File: config.mk
export PLATFORM = asap7
export DESIGN_NAME = piso_serializer
export DESIGN_NICKNAME = d
export VERILOG_FILES = /design/src/rtl/piso_pkg.sv /design/src/rtl/piso_bit_counter.sv /design/src/rtl/piso_serializer.sv
export SDC_FILE = /design/constraint.sdc
export NUM_CORES = 1
export LEC_CHECK = 0
export ABC_AREA = 1
export BUFFER_PORTS_ARGS = -buffer_cell BUFx2_ASAP7_75t_R
export CAP_MARGIN = 0
export CORE_AREA = 0.8 0.8 5.3 5.5
export CORNER = TC
export CTS_BUF_LIST = BUFx8_ASAP7_75t_R
export CTS_CLUSTER_DIAMETER = 8
export DETAILED_ROUTE_END_ITERATION = 10
export DIE_AREA = 0 0 6.1 6.3
export HOLD_SLACK_MARGIN = 5.0
export PLACE_DENSITY = 0.59
export SYNTH_ARGS = -nofsm -noshare
export SYNTH_HDL_FRONTEND = slang
export SYNTH_SLANG_ARGS = --single-unit
File: constraint.sdc
# times in ps, capacitances in fF
create_clock -name clk -period 515 [get_ports clk]
set_input_delay 103 -clock clk [delete_from_list [all_inputs] [get_ports clk]]
set_output_delay 103 -clock clk [all_outputs]
set_load 5 [all_outputs]
File: src/rtl/piso_pkg.sv
// Shared types for the PISO serializer: FSM state encoding and bit-counter width helper.
package piso_pkg;

    typedef enum logic {
        IDLE  = 1'b0,
        SHIFT = 1'b1
    } state_t;

    // Counter must reach WIDTH (the parity slot) without wrapping.
    function automatic int cnt_width(input int width);
        return $clog2(width + 2);
    endfunction

endpackage

File: src/rtl/piso_bit_counter.sv
// Frame bit counter: counts bits already shifted out and flags the final bit of the frame.
module piso_bit_counter
    import piso_pkg::*;
#(
    parameter int WIDTH = 4
) (
    input  logic                        clk,
    input  logic                        rst,
    input  logic                        clear,
    input  logic                        inc,
    input  logic [cnt_width(WIDTH)-1:0] term,
    output logic                        last
);

    localparam int CW = cnt_width(WIDTH);

    logic [CW-1:0] cnt;

    assign last = (cnt == term);

    // Saturates at the terminal count so a held inc can never wrap mid-frame.
    always_ff @(posedge clk or negedge rst) begin
        if (!rst) begin
            cnt <= '0;
        end else if (clear) begin
            cnt <= '0;
        end else if (inc && !last) begin
            cnt <= cnt + CW'(1);
        end
    end

endmodule

File: src/rtl/piso_serializer.sv
// Parallel-in serial-out serializer with ready/valid loading and back-to-back framing.
// Optional even-parity bit appended to each frame when PISO_PARITY_EN is defined.
module piso_serializer
    import piso_pkg::*;
#(
    parameter int WIDTH     = 4,
    parameter bit MSB_FIRST = 1'b0
) (
    input  logic             clk,
    input  logic             rst,
    input  logic             en,
    input  logic [WIDTH-1:0] din,
    input  logic             din_valid,
    output logic             din_ready,
    output logic             sout,
    output logic             sout_valid,
    output logic             sout_last,
    output logic             busy
);

    localparam int CW = cnt_width(WIDTH);
`ifdef PISO_PARITY_EN
    localparam int SW = WIDTH + 1;
`else
    localparam int SW = WIDTH;
`endif
    localparam logic [CW-1:0] TERM = CW'(SW - 1);

    state_t        state;
    logic [SW-1:0] shreg;
    logic [SW-1:0] frame_word;
    logic          last;
    logic          head;
    logic          load;
    logic          advance;
    logic          frame_end;

    // Parity rides in the shift register at the tail of the shift order, so it falls out last.
`ifdef PISO_PARITY_EN
    assign frame_word = MSB_FIRST ? {din, ^din} : {^din, din};
`else
    assign frame_word = din;
`endif

    assign head       = MSB_FIRST ? shreg[SW-1] : shreg[0];
    assign busy       = (state == SHIFT);
    assign din_ready  = en && ((state == IDLE) || last);
    assign load       = din_valid && din_ready;
    assign advance    = en && busy && !last;
    assign frame_end  = en && busy && last;

    assign sout       = busy & head;
    assign sout_valid = busy;
    assign sout_last  = busy & last;

    piso_bit_counter #(
        .WIDTH (WIDTH)
    ) u_bit_counter (
        .clk   (clk),
        .rst   (rst),
        .clear (load || frame_end),
        .inc   (advance),
        .term  (TERM),
        .last  (last)
    );

    always_ff @(posedge clk or negedge rst) begin
        if (!rst) begin
            state <= IDLE;
            shreg <= '0;
        end else if (load) begin
            shreg <= frame_word;
            state <= SHIFT;
        end else if (advance) begin
            shreg <= MSB_FIRST ? (shreg << 1) : (shreg >> 1);
        end else if (frame_end) begin
            state <= IDLE;
        end
    end

endmodule

==> results of run 1 <==
[cell usage in the layout (no fill, tap or decap)]
cell	count
INVx3	2
DFFASRHQNx1	8
NAND2x1	12
INVx8	1
BUFx8	3
TIEHIx1	8
AND2x2	2
BUFx2	12
AOI22x1	1
AND3x2	1
AO22x2	1
AO21x1	1
OA21x2	1
INVx4	1
OAI21x1	4
NOR3x1	2
INVx2	1
AOI21x1	3
NAND2x2	2
NOR2x1	5
INVx1	5
[worst max-delay path, cell delays in order, from the launching register on]
cell	delay [ps]
DFFASRHQNx1	95
AOI21x1	61
INVx2	18
AND2x2	23
BUFx2	26
[cell type report]
| cell class | count | area share, % |
|---|---|---|
| multi-input combinational | 35 | 36.36 |
| sequential | 8 | 30.01 |
| tap | 34 | 9.812 |
| timing repair buffer | 12 | 8.658 |
| inverter | 10 | 6.494 |
| clock buffer | 3 | 5.195 |
| tie | 8 | 3.463 |
[sequential cells by signal, summed over array words and instances, names as in the netlist]
name / cells
shreg: 4
u_bit_counter.cnt: 3
busy: 1
[per-stage QoR]
stage	hold slack (ps)	total power [mW]	cells	cell area (um2)	utilization (%)
global route	60.74	0.1253	110	10.10	49.11
global placement	71.09	0.09396	107	9.579	46.56
finish	60.29	0.1198	110	10.10	49.11
floorplan	69.40	0.09102	63	8.048	-
CTS	61.19	0.1207	110	10.10	49.11
detailed placement	71.71	0.09417	107	9.579	46.56
[cells by family after synthesis]
family          after synthesis  share of synthesized area, %
flops                         8                         39.17
simple gates                 24                         30.70
compound gates               11                         16.76
other cells                   1                        0.5650
buf+inv                      12                         12.81
[cell usage after synthesis]
| master | number |
|---|---|
| NAND2x1 | 12 |
| DFFASRHQNx1 | 8 |
| INVx1 | 5 |
| NOR2x1 | 5 |
| OAI21x1 | 4 |
| AOI21x1 | 3 |
| AND2x2 | 2 |
| INVx3 | 2 |
| NAND2x2 | 2 |
| NOR3x1 | 2 |
| AND3x2 | 1 |
| AO21x1 | 1 |
| AO22x2 | 1 |
| AOI22x1 | 1 |
| BUFx12f | 1 |
| BUFx2 | 1 |
| INVx2 | 1 |
| INVx4 | 1 |
| INVx8 | 1 |
| OA21x2 | 1 |
| TIEHIx1 | 1 |
[routing by layer]
metal | share of wire [%] | wire [um] | up-vias | track usage [%]
M4 | 8.5 | 10 | 9 | 2.778
M1 | - | - | 203 | -
M6 | 0 | 0 | 0 | 0
M7 | 0 | 0 | - | 0
M2 | 39 | 46 | 254 | 9.519
M3 | 48 | 56 | 25 | 8.271
M5 | 2.6 | 3 | 0 | 1.874
[worst max path at each step]
| stage | end | slack, ps | cells after the start |
|---|---|---|---|
| 4_1_cts | din_ready | 145 | 4 |
| 5_1_grt | din_ready | 135 | 4 |
| 3_5_place_dp | din_ready | 190 | 4 |
| 2_1_floorplan | din_ready | 241 | 4 |
| 6_report | din_ready | 145 | 4 |
| 3_3_place_gp | din_ready | 192 | 4 |
[power by group through the flow]
stage | Sequential [mW] | Combinational [mW] | Clock [mW]
after floorplan | 0.0328 | 0.0582 | 0
after global placement | 0.0365 | 0.0575 | 0
after detailed placement | 0.0365 | 0.0577 | 0
after CTS | 0.0362 | 0.0579 | 0.0266
after global routing | 0.0368 | 0.0609 | 0.0276
final | 0.0360 | 0.0573 | 0.0265
==> results.cfg, run 1 <==
[floorplanning]
die_y_um = 6.300
core-area_um2 = 20.57
start_util_pct = 37.63
die-area_um2 = 38.43
num_rows = 17
die_x_um = 6.100
ios = 13

[detailed_routing]
wl_um = 117
ant_nets = 0
post_drt_wl_per_cell_um = 1.064
drt-vias-per-instance = 4.464
drtPass1Iterations = 2
remaining_drc_errors = 0
vias = 491
drtIter0Drc = 3

[synthesis]
syn_inst = 56
ys_seq_area_share_pct = 39.17
netlist_area_um2 = 7.742
synth_top_area_cell = DFFASRHQNx1
yosysUniqueCellTypes = 21
ys_seq_elements = 8
avgSynthCellArea_um2 = 0.1383
yosysTopAreaCellShare_pct = 39.17
yosysWarnings = 1
synth_area_leaders = DFFASRHQNx1, NAND2x1, OAI21x1, NOR2x1, AOI21x1

[grt]
grt_start_max_net_pins = 9
gr-total-overflow = 0
grt_pass1_wl_um = 211
grt_usage_pct = 4.528
grt_pass1_vias = 518

[sta]
finalClockSkew_ps = 0.7738
slew_viol_final = 0
rsz0062_at_grt = no
fin_crit_sh_pct = 71.75
setup-tns-final_ps = 0
hold_violations = 0
maxSlewHeadroom_pct = 70.22
setup_slack_ps = 145.5
max_freq_mhz = 2706
setup_viol = 0
period_minus_slack_ps = 369.5
worstMarginPinSlew_ps = 95.31

[power_and_ir_drop]
combPwrFrac_pct = 47.8
intPower_mw = 0.06798
p_sw_mw = 0.05185
pwr-share-seq_pct = 30.1
vdd.ir_drop.worst_mv = 3.373
clockPowerShare_pct = 22.1
p_sw_share_pct = 43.27
p_leak_nw = 6.355
pwr_density_cell_nw_per_um2 = 11860

[clock_network]
insertion_delay_ps = 41
cts_setup_buffers = 0
htreeDepth = 1
cts_made_buffers = 3
clockBufferDepth = 2
cts_resized = 0
cts.sinks = 8
hold_buffers = 0
cts_tree = done
path_clk_slew_ps = 10
cts_root_buf = BUFx8

[worst_setup_path]
worstSetupEndpointType = primary output
r2r-start = busy
path_max_fanout = 6
r2r_setup_slack_ps = 277
worst_ep_required_time_ps = 412
critical_path_class = reg -> out
r2r_cells = 4
arrival_ps = 267
r2r_end = u_bit_counter.cnt[1]
cp-start-kind = flip-flop
cp-startpoint = busy

[placement]
dp_hpwl_um = 99.20
io_buffers = 12
post-place-ws_ps = 190.4
gp_congestion = 0.4791

[status]
status = completed

[finish]
regArea_um2 = 3.033
num_antenna_cells = 0
fillCellCount = 131
final_nets = 86
multi_input_area_um2 = 3.674
layout-drive-gt1-share_pct = 35.53
area_delta_synth_final_pct = 30.51

[min_path]
holdCritPathClass = in -> async

[flow_run]
drv_cap = 0
No activity file was read; power rests on OpenSTA's default activity.
==> run 2, diff against run 1 <==
--- a/config.mk
+++ b/config.mk
@@ -5,17 +5,17 @@
 export SDC_FILE = /design/constraint.sdc
 export NUM_CORES = 1
 export LEC_CHECK = 0
-export ABC_AREA = 1
+export ABC_AREA = 0
 export BUFFER_PORTS_ARGS = -buffer_cell BUFx2_ASAP7_75t_R
 export CAP_MARGIN = 0
-export CORE_AREA = 0.8 0.8 5.3 5.5
+export CORE_AREA = 0.8 0.8 5 5.2
 export CORNER = TC
 export CTS_BUF_LIST = BUFx8_ASAP7_75t_R
 export CTS_CLUSTER_DIAMETER = 8
 export DETAILED_ROUTE_END_ITERATION = 10
-export DIE_AREA = 0 0 6.1 6.3
+export DIE_AREA = 0 0 5.8 6
 export HOLD_SLACK_MARGIN = 5.0
-export PLACE_DENSITY = 0.59
+export PLACE_DENSITY = 0.6
 export SYNTH_ARGS = -nofsm -noshare
 export SYNTH_HDL_FRONTEND = slang
 export SYNTH_SLANG_ARGS = --single-unit
==> constraint.sdc (replaced) <==
# times in ps, capacitances in fF
create_clock -name clk -period 350 [get_ports clk]
set_input_delay 70 -clock clk [delete_from_list [all_inputs] [get_ports clk]]
set_output_delay 70 -clock clk [all_outputs]
set_load 5 [all_outputs]
==> run 2 against run 1 <==
Against the previous run:
- setup slack got worse by 95 ps
- clock power rose by 47%
- non-clock buffer count did not move
- register-to-register slack got worse by 130 ps
- critical path type unchanged
- largest cell class unchanged
- highest routed layer unchanged
==> results.cfg, run 2 <==
[sta]
fin_crit_sh_pct = 85.71
rsz0062_at_grt = no
setup-tns-final_ps = 0
max_freq_mhz = 3334
setup_slack_ps = 50.02
period_minus_slack_ps = 300.0
finalClockSkew_ps = 0.7500
maxSlewHeadroom_pct = 76.76
setup_viol = 0
hold_violations = 0
slew_viol_final = 0
worstMarginPinSlew_ps = 74.36

[grt]
gr-total-overflow = 0
grt_pass1_wl_um = 200
grt_start_max_net_pins = 9
grt_pass1_vias = 494
grt_usage_pct = 4.771

[detailed_routing]
vias = 516
wl_m2_um = 44
ant_nets = 0
wl_um = 117
remaining_drc_errors = 0
drtIter0Drc = 2
routed-wl-m4_um = 11
post_drt_wl_per_cell_um = 1.158
drtPass1Iterations = 2
drt-vias-per-instance = 5.109
wl_m3_um = 55

[synthesis]
yosysWarnings = 1
yosysUniqueCellTypes = 22
synth_area_leaders = DFFASRHQNx1, NOR2x1, INVx1, OA21x2, AND2x2
ys_seq_elements = 8
async_flop_share_pct = 100.0
yosysMostFrequentCell = DFFASRHQNx1
synth_commonest_cells = DFFASRHQNx1, INVx1, NOR2x1
synth_top_area_cell = DFFASRHQNx1
synthFlopType = DFFASRHQNx1
syn_inst = 49
ys_seq_area_share_pct = 45.12
netlist_area_um2 = 6.721
avgSynthCellArea_um2 = 0.1372
yosysTopAreaCellShare_pct = 45.12

[worst_setup_path]
critical_path_class = reg -> out
r2r_setup_slack_ps = 142
critPathBufInv = 2
crit_path_cell_trace = NOR2x2, AO21x2, NAND2x1, INVx1, BUFx2
worst_path_max_delay_cell = DFFASRHQNx1
cp-start-kind = flip-flop
arrival_ps = 230
path_max_fanout = 5
critPathMaxStageDelay_ps = 75
worstSetupEndpointType = primary output
cp_top_family = flip-flops
worst_ep_required_time_ps = 280

[finish]
layout_common_cells = BUFx2, DFFASRHQNx1, TIEHIx1
post-route-util_pct = 51.22
area_delta_synth_final_pct = 36.88
layout-drive-gt1-share_pct = 37.68
final_common_cell = BUFx2
num_antenna_cells = 0
largest_register_ffs = 4
fillCellCount = 107
final_nets = 79
regMostFlops = shreg

[floorplanning]
start_util_pct = 37.42
ios = 13
die_y_um = 6
die-area_um2 = 34.80
die_x_um = 5.800
core-area_um2 = 17.96
num_rows = 16

[clock_network]
cts_root_buf = BUFx8
cts_made_buffers = 3
hold_buffers = 0
path_clk_slew_ps = 10
cts_setup_buffers = 0
cts_resized = 0
insertion_delay_ps = 41
htreeDepth = 1
cts.sinks = 8
cts_tree = done
clockBufferDepth = 2

[power_and_ir_drop]
p_leak_nw = 5.584
pwr_density_cell_nw_per_um2 = 17120
vdd.ir_drop.worst_mv = 2.820
p_total_mw = 0.1575

[placement]
gp_congestion = 0.4822
post-place-ws_ps = 94.63
dp_hpwl_um = 96.20
io_buffers = 12

[min_path]
holdCritPathClass = in -> async

[flow_run]
drv_cap = 0

[status]
status = completed
## run 2: area by class of cell
type | count | area [um2] | share of cell area, %
multi-input cells | 29 | 3.062 | 33.28
flip-flops and latches | 8 | 3.033 | 32.96
well taps | 32 | 0.9331 | 10.14
repair buffers | 12 | 0.8748 | 9.509
clock buffers | 3 | 0.5249 | 5.705
inverters | 9 | 0.4228 | 4.596
tie cells | 8 | 0.3499 | 3.803
## run 2: cell families after synthesis
family / share of synthesized area (%)
compound gates: 24.08
buf+inv: 8.677
flops: 45.12
other cells: 0.6508
simple gates: 21.48
## run 2: layer usage
metal,global-route usage [%],part of all wire [%]
M7,0,0
M2,9.624,38
M6,0,0
M4,2.439,9.4
M5,2.727,6.0
M3,8.915,47
## run 2: report_power, final
part           total (mW)  switching (mW)  internal [mW]
clock              0.0389         0.00996         0.0289
combinational      0.0648          0.0361         0.0287
sequential         0.0538          0.0140         0.0398
## run 2: final timing paths
check / start / to / depth (start not counted)
setup / recovery: u_bit_counter.cnt[0] / din_ready / 5
setup reg to reg: u_bit_counter.cnt[1] / shreg[0] / 4
max in group asynchronous: rst / u_bit_counter.cnt[2] / 1
min in group clk: en / u_bit_counter.cnt[2] / 2
hold / removal: rst / shreg[0] / 1
hold reg to reg: u_bit_counter.cnt[2] / u_bit_counter.cnt[2] / 1
## run 2: per-stage QoR
step | instance area [um2] | instances | hold WS, ps
6_report | 9.200 | 101 | 26.96
5_1_grt | 9.200 | 101 | 27.83
4_1_cts | 9.200 | 101 | 27.48
3_5_place_dp | 8.675 | 98 | 65.05
3_3_place_gp | 8.675 | 98 | 64.45
2_1_floorplan | 7.028 | 56 | 48.84
==> run 3, diff against run 2 <==
--- a/config.mk
+++ b/config.mk
@@ -8,12 +8,12 @@
 export ABC_AREA = 0
 export BUFFER_PORTS_ARGS = -buffer_cell BUFx2_ASAP7_75t_R
 export CAP_MARGIN = 0
-export CORE_AREA = 0.8 0.8 5 5.2
+export CORE_AREA = 1 1 5.2 5.4
 export CORNER = TC
 export CTS_BUF_LIST = BUFx8_ASAP7_75t_R
 export CTS_CLUSTER_DIAMETER = 8
 export DETAILED_ROUTE_END_ITERATION = 10
-export DIE_AREA = 0 0 5.8 6
+export DIE_AREA = 0 0 6.2 6.4
 export HOLD_SLACK_MARGIN = 5.0
 export PLACE_DENSITY = 0.6
 export SYNTH_ARGS = -nofsm -noshare
==> run 3 against run 2 <==
Against the previous run:
- final cell count did not move
- setup slack got worse by 0.83 ps
- global-route usage fell by 0.72 points
- first-iteration DRC count rose to 2.5 times the previous value
- via count fell by 4.7%
- final area did not move
- critical endpoint unchanged
- largest power group unchanged
- highest routed layer unchanged
==> results.cfg, run 3 (synthesis results as in run 2) <==
[status]
status = completed

[grt]
gr-usage-m4_pct = 3.065
grtUsagem2_pct = 8.246
grt_usage_pct = 4.050
top_usage_layer = M2
gr-total-overflow = 0
grt_pass1_vias = 479
grt_pass1_wl_um = 198
grt.m3_usage_pct = 7.223
grt_start_max_net_pins = 9

[worst_setup_path]
worst_path_max_delay_cell = DFFASRHQNx1
r2r_cells = 4
cp-startpoint = u_bit_counter.cnt[0]
r2r-start = u_bit_counter.cnt[1]
arrival_ps = 231
worst_ep_required_time_ps = 280
r2r_setup_slack_ps = 141
worstSetupEndpointType = primary output
crit_path_cell_trace = NOR2x2, AO21x2, NAND2x1, INVx1, BUFx2
cp-start-kind = flip-flop
critPathMaxStageDelay_ps = 75
critical_path_class = reg -> out
path_max_fanout = 5
cp-endpoint = din_ready
r2r_end = shreg[0]

[finish]
area_delta_synth_final_pct = 36.88
layout.cells.non_filler = 101
final_nets = 79
regMostFlops = shreg
largest_register_ffs = 4
num_antenna_cells = 0
layout-drive-gt1-share_pct = 37.68
layout_common_cells = BUFx2, DFFASRHQNx1, TIEHIx1
fillCellCount = 111
final_common_cell = BUFx2

[clock_network]
cts_resized = 0
cts_tree = done
cts_made_buffers = 3
path_clk_slew_ps = 10
hold_buffers = 0
insertion_delay_ps = 41
cts.sinks = 8
cts_setup_buffers = 0
htreeDepth = 1
cts_root_buf = BUFx8
clockBufferDepth = 2

[floorplanning]
core-area_um2 = 17.96
die-area_um2 = 39.68
die_y_um = 6.400
ios = 13
start_util_pct = 37.42
num_rows = 16
die_x_um = 6.200

[detailed_routing]
post_drt_wl_per_cell_um = 1.158
vias = 492
drtIter0Drc = 5
drtPass1Iterations = 3
drt-vias-per-instance = 4.871
routed-wl-m4_um = 14
wl_m3_um = 53
wl_m2_um = 42
ant_nets = 0
remaining_drc_errors = 0
wl_um = 117

[sta]
fin_crit_sh_pct = 85.95
hold_violations = 0
setup-tns-final_ps = 0
period_minus_slack_ps = 300.8
maxSlewHeadroom_pct = 76.70
worstMarginPinSlew_ps = 74.55
setup_viol = 0
slew_viol_final = 0
finalClockSkew_ps = 0.6583
max_freq_mhz = 3324
rsz0062_at_grt = no

[placement]
gp_congestion = 0.4687
dp_cells = 98
io_buffers = 12
dp_hpwl_um = 96.70

[power_and_ir_drop]
p_leak_nw = 5.584
pwr_density_cell_nw_per_um2 = 17080
vdd.ir_drop.worst_mv = 4.342
p_total_mw = 0.1571

[min_path]
holdCritPathClass = in -> async

[flow_run]
drv_cap = 0
run 3: worst min path at each step:
| stage | from | end | cells past startpoint |
|---|---|---|---|
| floorplan | rst | busy | 0 |
| global placement | u_bit_counter.cnt[2] | u_bit_counter.cnt[2] | 1 |
| detailed placement | u_bit_counter.cnt[2] | u_bit_counter.cnt[2] | 1 |
| CTS | rst | shreg[1] | 1 |
| global route | rst | shreg[2] | 1 |
| finish | rst | shreg[1] | 1 |
run 3: where the power goes:
part / switching (mW) / internal, mW
Clock: 0.00951 / 0.0289
Combinational: 0.0358 / 0.0287
Sequential: 0.0145 / 0.0398
run 3: worst max-delay path, delay by kind of cell, from the launching register on:
kind,cells,cell delay [ps]
flip-flops,1,75
AND/OR/NAND/NOR,2,41
buffers and inverters,2,37
AO/OA/AOI/OAI,1,35
run 3: metrics by stage:
step / hold slack (ps) / setup slack [ps] / utilization [%] / instance area (um2)
4_1_cts: 28.31 / 48.14 / 51.22 / 9.200
3_3_place_gp: 65.05 / 94.09 / 48.30 / 8.675
5_1_grt: 29.39 / 43.56 / 51.22 / 9.200
2_1_floorplan: 48.84 / 114.4 / - / 7.028
3_5_place_dp: 64.70 / 92.74 / 48.30 / 8.675
6_report: 27.04 / 49.19 / 51.22 / 9.200
run 3: cell type report:
| class | count | area [um2] | area share, % |
|---|---|---|---|
| repair buffers | 12 | 0.8748 | 9.509 |
| multi-input cells | 29 | 3.062 | 33.28 |
| clock buffers | 3 | 0.5249 | 5.705 |
| inverters | 9 | 0.4228 | 4.596 |
| well taps | 32 | 0.9331 | 10.14 |
| tie cells | 8 | 0.3499 | 3.803 |
| flip-flops and latches | 8 | 3.033 | 32.96 |
run 3: per-layer routing:
metal / up-vias / share of wire [%]
M1: 195 / -
M2: 256 / 36
M3: 31 / 45
M4: 10 / 12
M5: 0 / 5.1
M6: 0 / 0
M7: - / 0
